File: config.mk
export PLATFORM = asap7
export DESIGN_NAME = display_arbiter
export DESIGN_NICKNAME = d
export VERILOG_FILES = /design/src/rtl/display_arbiter.sv
export SDC_FILE = /design/constraint.sdc
export NUM_CORES = 1
export LEC_CHECK = 0
export ABC_CLOCK_PERIOD_IN_PS = 490
export BUFFER_PORTS_ARGS = -buffer_cell BUFx2_ASAP7_75t_R
export CAP_MARGIN = 0
export CORE_MARGIN = 3
export CORE_UTILIZATION = 55
export CORNER = WC
export CTS_CLUSTER_SIZE = 12
export DETAILED_ROUTE_END_ITERATION = 10
export PLACE_DENSITY = 0.8
export SLEW_MARGIN = 20
export SYNTH_ARGS = -nofsm -noshare
export SYNTH_HDL_FRONTEND = slang
export SYNTH_SLANG_ARGS = --single-unit
File: constraint.sdc
# times in ps, capacitances in fF
create_clock -name clk -period 490 [get_ports clk]
set_clock_uncertainty 15 [all_clocks]
set_input_delay 73.5 -clock clk [delete_from_list [all_inputs] [get_ports clk]]
set_output_delay 73.5 -clock clk [all_outputs]
set_load 5 [all_outputs]
File: src/rtl/display_arbiter.sv
// display_arbiter: decides whether the operational or setup FSM drives the display,
// freezing timed operational messages and forcing setup exit on inactivity.
module display_arbiter #(
    parameter int HOLD_CYCLES    = 50_000_000,
    parameter int TIMEOUT_CYCLES = 250_000_000
) (
    input  logic       clk,
    input  logic       rst,
    input  logic       req_o,
    input  logic       msg_o,
    input  logic       req_s,
    input  logic       act_s,
    output logic       enable_o,
    output logic       enable_s,
    output logic [1:0] owner,
    output logic       hold_busy,
    output logic       setup_timeout
);
    localparam int MAX_CYCLES = HOLD_CYCLES > TIMEOUT_CYCLES ? HOLD_CYCLES : TIMEOUT_CYCLES;
    localparam int CW = $clog2(MAX_CYCLES);
    localparam logic [CW-1:0] HOLD_LD = CW'(HOLD_CYCLES - 1);
    localparam logic [CW-1:0] TO_LD   = CW'(TIMEOUT_CYCLES - 1);

    typedef enum logic [1:0] {IDLE = 2'b00, OPER = 2'b01, SETUP = 2'b10, HOLD = 2'b11} state_t;

    state_t        state_q, state_d;
    logic [CW-1:0] cnt_q, cnt_d;
    logic          lockout_q, lockout_d;
    logic          msg_acc, timeout;

    assign msg_acc       = msg_o & (state_q != SETUP);
    assign enable_o      = ~rst & ((state_q == OPER) | msg_acc);
    assign enable_s      = state_q == SETUP;
    assign owner         = state_q;
    assign hold_busy     = state_q == HOLD;
    assign setup_timeout = timeout;

    always_comb begin
        state_d   = state_q;
        cnt_d     = '0;
        lockout_d = req_s ? lockout_q : 1'b0;
        timeout   = 1'b0;
        case (state_q)
            IDLE: begin
                if (req_s && !lockout_q) begin
                    state_d = SETUP;
                    cnt_d   = TO_LD;
                end else if (msg_acc) begin
                    state_d = HOLD;
                    cnt_d   = HOLD_LD;
                end else if (req_o) begin
                    state_d = OPER;
                end
            end
            OPER: begin
                if (req_s) begin
                    state_d = SETUP;
                    cnt_d   = TO_LD;
                end else if (msg_acc) begin
                    state_d = HOLD;
                    cnt_d   = HOLD_LD;
                end else if (!req_o) begin
                    state_d = IDLE;
                end
            end
            HOLD: begin
                if (msg_acc) begin
                    cnt_d = HOLD_LD;
                end else if (cnt_q != '0) begin
                    cnt_d = cnt_q - CW'(1);
                end else if (req_s && !lockout_q) begin
                    state_d = SETUP;
                    cnt_d   = TO_LD;
                end else begin
                    state_d = req_o ? OPER : IDLE;
                end
            end
            SETUP: begin
                // Losing the request wins over a simultaneous timeout.
                if (!req_s) begin
                    state_d = req_o ? OPER : IDLE;
                end else if (act_s) begin
                    cnt_d = TO_LD;
                end else if (cnt_q != '0) begin
                    cnt_d = cnt_q - CW'(1);
                end else begin
                    state_d   = IDLE;
                    timeout   = 1'b1;
                    lockout_d = 1'b1;
                end
            end
        endcase
    end

    always_ff @(posedge clk or posedge rst) begin
        if (rst) begin
            state_q   <= IDLE;
            cnt_q     <= '0;
            lockout_q <= 1'b0;
        end else begin
            state_q   <= state_d;
            cnt_q     <= cnt_d;
            lockout_q <= lockout_d;
        end
    end
endmodule
Word-level counts from Yosys, hierarchy flattened
Cells that the tools add are included.
- bitwise gates (word level): 4
- muxes and demuxes: 33
- multiply operators: 0
- div/mod/pow operators: 0
- equality and inequality tests: 10
- shift operators: 0
- reductions and logical operators: 5
- $add $sub $neg: 1
- magnitude comparators: 0
- operator list (kind ; number):
    $mux W28 ; 8
    $pmux W28 S4 ; 1
    $reduce_bool A28 Y1 ; 1
    $sub A28 B1 Y28 const B ; 1
    $mux W26 ; 1
    $mux W2 ; 12
    $mux W1 ; 10
    $ne A4 B4 Y1 const B ; 2
    $pmux W2 S4 ; 1
    $ne A2 B2 Y1 const B ; 3
    $ne A3 B3 Y1 const B ; 2
    $reduce_and A6 Y1 ; 1
    $eq A2 B2 Y1 const B ; 2
    $and A1 B1 Y1 ; 2
    $eq A2 B1 Y1 const B ; 1
    $logic_not A2 Y1 ; 1
    $logic_and A1 B1 Y1 ; 1
    $logic_not A1 Y1 ; 1
    $not A1 Y1 ; 1
    $or A1 B1 Y1 ; 1
- register bits: 31
- RAM bits: 0
- bits of input ports: 6
- bits in read-only memories: 0
- output and inout bits: 6
- memories: 0
- logic and storage cells: 56
- bits in latches: 0

Longest topological paths before layout
Gate-level depths: netlist of the first run.
- depth after elaboration: 6
- gate-level depth with buffers: 8
- gate-level depth less buffers: 6

Worst setup path before layout of the first run
Ideal clock, no wire load.
- kind: reg2reg
- start point: register cnt_q[0]
- end point: register cnt_q[26]
- arrival time: 477.0 ps
- path buffers: 1
- period minus slack after synthesis: 503.9 ps
- stages on the path, launching flop included: 8
- setup slack: -13.9 ps
- library setup time: 11.9 ps
- required time: 463.1 ps
- path through: DFFASRHQNx1 -> AND4x2 -> AND4x2 -> BUFx6f -> AND4x2 -> XNOR2x2 -> AO32x1 -> AO21x2
- word-level cells in the longest chain between the ends: 5
- elaborated cells between the ends (all ways): 8
- classes of those cells: add/sub (1); mux (6); reduce/logical (1)
- ends and longest elaborated chain (item ; RTL line ; source):
    start: declaration ; 27 ; logic [CW-1:0] cnt_q, cnt_d;
    start signal: assignment ; 102 ; cnt_q <= cnt_d;
    $sub A28 B1 Y28 or $reduce_bool A28 Y1 (tied branches) ; - ;
    $mux W28 ; 84 ; end else if (cnt_q != '0) begin
    $mux W28 ; 82 ; end else if (act_s) begin
    $mux W28 ; 80 ; if (!req_s) begin
    $pmux W28 S4 (*) ; 43 ; case (state_q)
    net cnt_d[26] ; 27 ;
Mark *: on every way through the listed nets, which the timed path passes. The rest lies on a longest branch.
A chain may end at the register's enable or synchronous reset.

Worst setup path after layout of the first run
- start point: register cnt_q[18]
- end point: output setup_timeout
- word-level cells in the longest chain between the ends: 5
- ends and longest elaborated chain (item ; RTL line ; source):
    $reduce_bool A28 Y1 ; 84 ;
    $mux W1 ; 84 ;
    $mux W1 ; 82 ;
    $mux W1 ; 80 ;
    $mux W1 ; 43 ;
    end: declaration ; 17 ; output logic setup_timeout
No other way between the ends.

==> impl_metrics.yaml, run 1 <==
run_status:
  status: "finished with violations"
  violations: "negative setup slack"
die:
  die_width_um: 13.55
  dieArea_um2: 183.5
  core-area_um2: 54.72
  die_y_um: 13.55
  rows: 27
  pin_count: 12
  initial_core_util_pct: 57.26
detailed_routing:
  wirelength_um: 657
  wl_m4_um: 91
  wl_m2_um: 224
  vias: 2458
  drc_errors: 0
  drtIter0Drc: 103
  vias_per_cell: 6.847
  wl_m3_um: 330
  final_antenna_net_count: 0
  first_pass_iters: 6
  post_drt_wl_per_cell_um: 1.830
timing:
  slew_headroom_pct: 34.38
  fin_crit_sh_pct: 103.1
  fin_crit_ps: 505.2
  rsz0062_at_grt: "yes"
  holdWs_ps: 18.61
  timing.setup.tns_ps: -28.47
  finalHoldViolations: 0
  tightest_slew_ps: 210.0
  slew_violations: 0
  setup_violations: 2
  setup_slack_ps: -15.21
  fmax_mhz: 1979
yosys:
  syn_avg_cell_area_um2: 0.1399
  async_reset_ff_share_pct: 100.0
  synth_area_leaders: "DFFASRHQNx1 38%, XNOR2x2 9.2%, OA21x2 8.5%"
  ys.flop_type: "DFFASRHQNx1"
  ys_warn_count: 1
  synth.yosys.seq_area_share_pct: 37.51
  synth_area_um2: 31.33
  ys_ff_latch: 31
  yosysTopAreaCell: "DFFASRHQNx1"
  synthCells: 224
  synth_cell_types: 27
  yosysMostFrequentCell: "DFFASRHQNx1"
  yosysTopAreaCellShare_pct: 37.51
  synth_commonest_cells: "31 x DFFASRHQNx1, 28 x AO21x1, 26 x OA21x2, 21 x AND2x2, 18 x XNOR2x2"
grt:
  grt_max_degree: 32
  overflow: 0
  grt_pass1_vias: 2326
  groute.usage.overall_pct: 4.384
  grt_pass1_wl_um: 1065
power_and_ir_drop:
  total_power_mw: 0.3775
  pwr_density_cell_nw_per_um2: 9795
  ir_drop_v: 0.002289
  leakagePower_nw: 406.1
layout:
  diodes: 0
  final_nets: 310
  syn_to_final_growth_pct: 22.99
  final_layout_size_suffix_gt1_share_pct: 47.87
  design_area_um2: 38.53
place:
  place_area_um2: 36.42
  hpwl_um: 479.4
  place_congestion: 0.5397
  port_buffers: 11
clock_tree:
  clk_latency_ps: 79
  clock_path_buffers: 2
  htree_levels: 2
  tritoncts: "done"
  root_buffer: "BUFx2"
  cts.sinks: 31
  ctsHoldBuffers: 0
  numCtsBuffers: 5
  clk_pin_slew_ps: 52
setup_path:
  critical_path.max_fanout: 2
  required_ps: 402
  cp-end-kind: "primary output"
  crit_type: "reg2out"
  arrival_ps: 417
  startpoint_type: "register"
worst_hold_path:
  worstHoldPathType: "in2reg"
flow_run:
  drv_cap: 0
==> sequential cells by signal, summed over array words and instances (netlist names) <==
name	flops
cnt_q	28
lockout_q	1
owner	2
==> metal layers <==
layer	share of wire, %	up-vias	track usage [%]
M1	-	940	-
M2	34	1348	8.861
M3	50	157	9.025
M4	14	13	2.469
M5	1.5	0	0.8665
M6	0	0	0
M7	0	-	0
==> cell type report <==
class                           count  area, µm²
Multi-Input combinational cell    171      18.39
Fill cell                         293      16.18
Sequential cell                    31      11.75
Timing Repair Buffer               56      4.345
Tap cell                           54      1.575
Tie cell                           31      1.356
Clock buffer                        6     0.5686
Inverter                            8     0.3791
Clock inverter                      2     0.1750
==> worst max-delay path, cell delays in order, from the launching register on <==
cell and delay (ps):
DFFASRHQNx1 98, AND4x2 61, AND5x2 66, AND2x4 32, AND3x1 42, BUFx3 40
==> cells by family (layout without fill, tap and decap cells) <==
group / Yosys count / in the layout / share of synthesized area [%]
AND/OR/NAND/NOR: 75 / 75 / 22.48
AO/OA/AOI/OAI: 77 / 77 / 25.55
adder cells (fa/ha/maj): 1 / 1 / 0.4188
flip-flops: 31 / 31 / 37.51
other: 1 / 31 / 0.1396
buffers and inverters: 21 / 72 / 4.700
XOR/XNOR: 18 / 18 / 9.214
==> path summary, 6_finish.rpt <==
kind / endpoint / cells past startpoint / start / slack, ps
min in group asynchronous: cnt_q[4] / 3 / rst / 46
max in group asynchronous: cnt_q[16] / 3 / rst / 350
hold reg to reg: cnt_q[27] / 2 / cnt_q[27] / 110
hold / removal: lockout_q / 2 / req_s / 19
setup reg to reg: cnt_q[18] / 8 / cnt_q[15] / -13
setup / recovery: setup_timeout / 5 / cnt_q[18] / -15
==> metrics by stage <==
step | setup slack [ps] | utilization, % | std cells
3_5_place_dp | 13.97 | 66.56 | 338
4_1_cts | -12.47 | 70.00 | 357
5_1_grt | -27.02 | 70.42 | 359
2_1_floorplan | -10.04 | - | 254
3_3_place_gp | 20.78 | 66.56 | 338
6_report | -15.21 | 70.42 | 359
==> layout by cell type, fill, tap and decap left out, types with 3 or more instances in the layout <==
cell type / n
AND2x2: 20
AND3x1: 15
AND4x1: 7
AND4x2: 4
AND5x1: 3
AO21x1: 28
AO221x1: 8
AOI21x1: 8
BUFx2: 55
DFFASRHQNx1: 31
INVx1: 6
NOR2x1: 5
OA21x2: 26
OAI21x1: 3
OR2x2: 4
OR3x1: 10
TIEHIx1: 31
XNOR2x2: 18
==> timing repair <==
item	in CTS	in global routing
gates resized for setup	8	2
setup buffers	11	2
endpoints found under the setup margin	2	13
pin swaps	6	1
gates cloned	0	0
==> power breakdown <==
group	internal, mW	switching (mW)
clock	0.0165	0.0224
sequential	0.0881	0.0169
combinational	0.127	0.106
Power figures use the tool's default switching activity.
==> inputs of run 2 (changes only) <==
--- a/config.mk
+++ b/config.mk
@@ -5,11 +5,12 @@
 export SDC_FILE = /design/constraint.sdc
 export NUM_CORES = 1
 export LEC_CHECK = 0
+export ABC_AREA = 1
 export ABC_CLOCK_PERIOD_IN_PS = 490
 export BUFFER_PORTS_ARGS = -buffer_cell BUFx2_ASAP7_75t_R
 export CAP_MARGIN = 0
 export CORE_MARGIN = 3
-export CORE_UTILIZATION = 55
+export CORE_UTILIZATION = 56
 export CORNER = WC
 export CTS_CLUSTER_SIZE = 12
 export DETAILED_ROUTE_END_ITERATION = 10
==> run 2 against run 1 <==
Critical path type unchanged. Setup slack improved by 4.2 ps. Combinational power rose by 53%. Design area rose by 33%. Routed wire length rose by 37%. Sequential cell count did not move. Maximum frequency rose by 0.83%. First-iteration DRC count fell by 48%. Synthesized area rose by 33%. The run still ends with negative setup slack unresolved. Largest cell class unchanged. Cell count rose by 37%. Clock power rose by 11%.
==> impl_metrics.yaml, run 2 <==
detailed_routing:
  post_drt_wl_per_cell_um: 1.830
  drc_errors: 0
  drtIter0Drc: 54
  vias: 3146
  vias_per_cell: 6.381
  first_pass_iters: 4
  final_antenna_net_count: 0
  wirelength_um: 902
grt:
  grt_pass1_vias: 2987
  groute.usage.overall_pct: 5.043
  grt_max_degree: 32
  overflow: 0
  grt_pass1_wl_um: 1410
setup_path:
  arrival_ps: 413
  required_ps: 402
  timing.rr.start: "cnt_q[11]"
  critical_path.max_fanout: 2
  startpoint_type: "register"
  cp-startpoint: "cnt_q[11]"
  regToRegSetupSlack_ps: -5
  cp-end-kind: "primary output"
  crit_type: "reg2out"
yosys:
  yosysTopAreaCellShare_pct: 28.18
  yosysMostFrequentCell: "NAND2x1"
  synth_cell_types: 27
  synth_commonest_cells: "56 x NAND2x1, 37 x NOR2x1, 35 x INVx1, 32 x OAI21x1, 31 x DFFASRHQNx1"
  synth_area_um2: 41.70
  synth_area_leaders: "DFFASRHQNx1 28%, NAND2x1 12%, OAI21x1 9.0%"
  async_reset_ff_share_pct: 100.0
  syn_avg_cell_area_um2: 0.1248
  ys_warn_count: 1
  ys.flop_type: "DFFASRHQNx1"
  yosysTopAreaCell: "DFFASRHQNx1"
  ys_ff_latch: 31
  synth.yosys.seq_area_share_pct: 28.18
  synthCells: 334
place:
  hpwl_um: 667.7
  port_buffers: 11
  dpl.cell_count: 469
  place_congestion: 0.5765
  place_ws_ps: 15.29
flow_run:
  drv_cap: 0
power_and_ir_drop:
  leakagePower_nw: 507.5
  ir_drop_v: 0.002806
  pwr_density_cell_nw_per_um2: 9861
clock_tree:
  cts.sinks: 31
  htree_levels: 2
  clk_pin_slew_ps: 52
  root_buffer: "BUFx2"
  tritoncts: "done"
  clock_path_buffers: 2
  clk_latency_ps: 80
  numCtsBuffers: 5
  ctsHoldBuffers: 0
die:
  pin_count: 12
  core-area_um2: 71.86
  die_y_um: 14.63
  rows: 31
  dieArea_um2: 214.0
  die_width_um: 14.63
  initial_core_util_pct: 58.02
timing:
  finalHoldViolations: 0
  timing.setup.tns_ps: -24.16
  holdWs_ps: 16.21
  setup_slack_ps: -11.05
  slew_violations: 0
  setup_violations: 6
  tightest_slew_ps: 214.2
  fmax_mhz: 1996
  rsz0062_at_grt: "yes"
  fin_crit_sh_pct: 102.3
  slew_headroom_pct: 33.05
  fin_crit_ps: 501.0
layout:
  largest_register_ffs: 28
  fin_cells: 493
  syn_to_final_growth_pct: 23.22
  largest-register: "cnt_q"
  final_cell_mix: "64 x BUFx2, 48 x NAND2x1, 34 x INVx1"
  diodes: 0
  final_nets: 436
  final_layout_size_suffix_gt1_share_pct: 35.27
  final_common_cell: "BUFx2"
run_status:
  status: "finished with violations"
  violations: "negative setup slack"
worst_hold_path:
  hp-start: "req_s"
  worstHoldPathType: "in2reg"
run 2: cell count changes in the layout (fill, tap and decap cells not counted), moves of 11 or more:
cell | before | now
OAI21x1 | 3 | 32
INVx1 | 6 | 34
NAND2x1 | 0 | 48
NOR2x1 | 5 | 33
NAND2x2 | 1 | 20
NAND3x1 | 2 | 20
XNOR2x2 | 18 | 7
OA21x2 | 26 | 5
run 2: area by class of cell:
cell class | count | area, µm²
clock buffers | 7 | 0.7436
clock inverters | 1 | 0.07290
fillers | 350 | 20.48
inverters | 38 | 1.779
multi-input cells | 256 | 28.58
flip-flops and latches | 31 | 11.75
well taps | 62 | 1.808
tie cells | 31 | 1.356
repair buffers | 66 | 5.234
repair inverters | 1 | 0.05832
run 2: worst max-delay path, cell delays in order, from the launching register on:
cell and delay (ps):
DFFASRHQNx1 117, NAND2x2 30, NOR2x1 27, NAND2x1 32
NOR2x2 26, BUFx6f 29, AND3x4 39, BUFx6f 30
run 2: routing by layer:
layer,GRT usage (%),vias to the layer above,wire [µm]
M7,0,-,0
M6,0,0,0
M5,0.8435,0,9
M4,1.734,12,95
M3,11.04,175,487
M2,10.58,1727,309
M1,-,1232,-
run 2: cell families (layout without fill, tap and decap cells):
group           Yosys count  count (layout)  synth area share, %
simple gates            164             164                40.21
compound gates           79              79                20.87
buf+inv                  46             113                5.629
flops                    31              31                28.18
xor+xnor                 13              13                5.000
other cells               1              31               0.1049
run 2: final timing paths:
| path | depth (start not counted) | to |
|---|---|---|
| min in group asynchronous | 3 | owner[1] |
| worst max register to register | 11 | cnt_q[2] |
| worst min register to register | 2 | lockout_q |
| worst min-delay path | 2 | lockout_q |
| worst max-delay path | 7 | setup_timeout |
| max in group asynchronous | 3 | cnt_q[18] |
run 2: where the power goes:
part	total [mW]	leakage [nW]	internal [mW]	switching (mW)
registers	0.108	69.7	0.0879	0.0197
logic	0.356	424	0.151	0.204
clock network	0.0430	13.3	0.0209	0.0221
run 2: metrics by stage:
step	power, mW	area [µm²]	utilization (%)
4_1_cts	0.4887	50.14	69.77
3_5_place_dp	0.4369	48.14	66.99
6_report	0.5067	51.38	71.50
3_3_place_gp	0.4327	48.14	66.99
2_1_floorplan	0.3785	43.19	-
5_1_grt	0.5257	51.38	71.50
run 2: repair_timing:
| item | 4_1_cts | 5_1_grt |
|---|---|---|
| gates resized for setup | 9 | 18 |
| gates cloned | 0 | 1 |
| endpoints found under the setup margin | 3 | 21 |
| setup buffers | 12 | 3 |
| pin swaps | 11 | 3 |
==> inputs of run 3 (changes only) <==
--- a/config.mk
+++ b/config.mk
@@ -12,9 +12,11 @@
 export CORE_MARGIN = 3
 export CORE_UTILIZATION = 56
 export CORNER = WC
+export CTS_CLUSTER_DIAMETER = 30
 export CTS_CLUSTER_SIZE = 12
 export DETAILED_ROUTE_END_ITERATION = 10
 export PLACE_DENSITY = 0.8
+export RECOVER_POWER = 25
 export SLEW_MARGIN = 20
 export SYNTH_ARGS = -nofsm -noshare
 export SYNTH_HDL_FRONTEND = slang
==> run 3 against run 2 <==
The flow still finishes with violations (negative setup slack). Design area is essentially flat. Die area is the same. Count of clock-buffer cells in the layout did not move. Global-route usage stayed put. Maximum frequency unchanged. Setup slack unchanged. Combinational power is essentially flat. Register-to-register slack hardly changed. Core utilization barely moved. Critical path type unchanged. Critical endpoint unchanged. Largest cell class unchanged.
==> impl_metrics.yaml, run 3 (synthesis results as in run 2) <==
setup_path:
  regToRegSetupSlack_ps: -5
  critical_path.max_fanout: 2
  timing.rr.start: "cnt_q[11]"
  arrival_ps: 413
  crit_type: "reg2out"
  startpoint_type: "register"
  rr_worst_depth: 11
  cp-end-kind: "primary output"
  required_ps: 402
  timing.rr.end: "cnt_q[2]"
detailed_routing:
  vias: 3146
  drtIter0Drc: 54
  wirelength_um: 902
  post_drt_wl_per_cell_um: 1.830
  vias_per_cell: 6.381
  final_antenna_net_count: 0
  drc_errors: 0
  first_pass_iters: 4
worst_hold_path:
  min_path_cells: 2
  worstHoldPathType: "in2reg"
  hp-start: "req_s"
  min_to: "lockout_q"
layout:
  final_cell_mix: "64 x BUFx2, 48 x NAND2x1, 35 x INVx1"
  fin_util_pct: 71.47
  regArea_um2: 11.75
  multi_input_area_um2: 28.58
  final.fill_count: 351
  fin_cells: 493
  design_area_um2: 51.37
  final_nets: 436
  largest_register_ffs: 28
  final_layout_size_suffix_gt1_share_pct: 35.03
  final_common_cell: "BUFx2"
  syn_to_final_growth_pct: 23.18
  largest-register: "cnt_q"
  diodes: 0
clock_tree:
  clk_pin_slew_ps: 52
  root_buffer: "BUFx2"
  tritoncts: "done"
  clk_latency_ps: 80
  ctsHoldBuffers: 0
  htree_levels: 2
  numCtsBuffers: 5
  clock_path_buffers: 2
  cts.sinks: 31
timing:
  fin_crit_sh_pct: 102.3
  fmax_mhz: 1996
  timing.setup.tns_ps: -24.16
  tightest_slew_ps: 214.2
  slew_headroom_pct: 33.06
  fin_crit_ps: 501.0
  finalHoldViolations: 0
  holdWs_ps: 16.21
  setup_slack_ps: -11.05
  rsz0062_at_grt: "yes"
  setup_violations: 6
  slew_violations: 0
place:
  place_area_um2: 48.14
  place_ws_ps: 15.29
  place_congestion: 0.5765
  dpl.cell_count: 469
  port_buffers: 11
  hpwl_um: 667.7
grt:
  grt_max_degree: 32
  groute.usage.overall_pct: 5.043
  grt_pass1_vias: 2987
  overflow: 0
  grt_pass1_wl_um: 1410
die:
  rows: 31
  die_width_um: 14.63
  die_y_um: 14.63
  core-area_um2: 71.86
  pin_count: 12
  initial_core_util_pct: 58.02
  dieArea_um2: 214.0
power_and_ir_drop:
  power.share.clock_pct: 8.5
  leakagePower_nw: 507.1
  pwr_density_cell_nw_per_um2: 9864
  comb_power_share_pct: 70.3
  ir_drop_v: 0.002806
  power.share.switching_pct: 48.56
  seqPwrFrac_pct: 21.2
  total_power_mw: 0.5066
  p_int_mw: 0.2601
  p_switching_mw: 0.2460
run_status:
  status: "finished with violations"
  violations: "negative setup slack"
flow_run:
  drv_cap: 0
run 3: layout make-up:
type                       instances  area share [%]
sequential                        31           22.88
tap                               62           3.520
inverter                          38           3.435
timing repair buffer              66           10.19
timing repair inverter             1          0.1135
multi-input combinational        256           55.63
tie                               31           2.640
clock buffer                       7           1.448
clock inverter                     1          0.1419
run 3: power by group through the flow:
stage,Sequential [mW],Clock [mW],Combinational [mW]
2_1_floorplan,0.120,0,0.259
5_1_grt,0.109,0.0454,0.371
3_3_place_gp,0.110,0,0.323
3_5_place_dp,0.110,0,0.327
4_1_cts,0.107,0.0427,0.339
6_report,0.108,0.0430,0.356
run 3: worst max-delay path by stage:
stage	from	to	cells after the start
finish	cnt_q[11]	setup_timeout	7
global route	cnt_q[9]	setup_timeout	7
CTS	cnt_q[11]	setup_timeout	7
detailed placement	cnt_q[4]	cnt_q[25]	10
global placement	owner[1]	owner[0]	6
floorplan	cnt_q[0]	cnt_q[13]	9
run 3: metal layers:
metal / up-vias / wire (µm) / track usage [%]
M7: - / 0 / 0
M6: 0 / 0 / 0
M5: 0 / 9 / 0.8435
M4: 12 / 95 / 1.734
M3: 175 / 487 / 11.04
M2: 1727 / 309 / 10.58
M1: 1232 / - / -
run 3: repair_timing:
item | CTS | global route
cloned | 0 | 1
setup buffers | 12 | 3
endpoints found under the setup margin | 3 | 21
pin swaps | 11 | 3
gates resized for setup | 9 | 18
run 3: critical path, stage by stage, from the launching register on:
cell and delay (ps):
DFFASRHQNx1 117, NAND2x2 30, NOR2x1 27, NAND2x1 32, NOR2x2 26, BUFx6f 29
AND3x4 39, BUFx6f 30
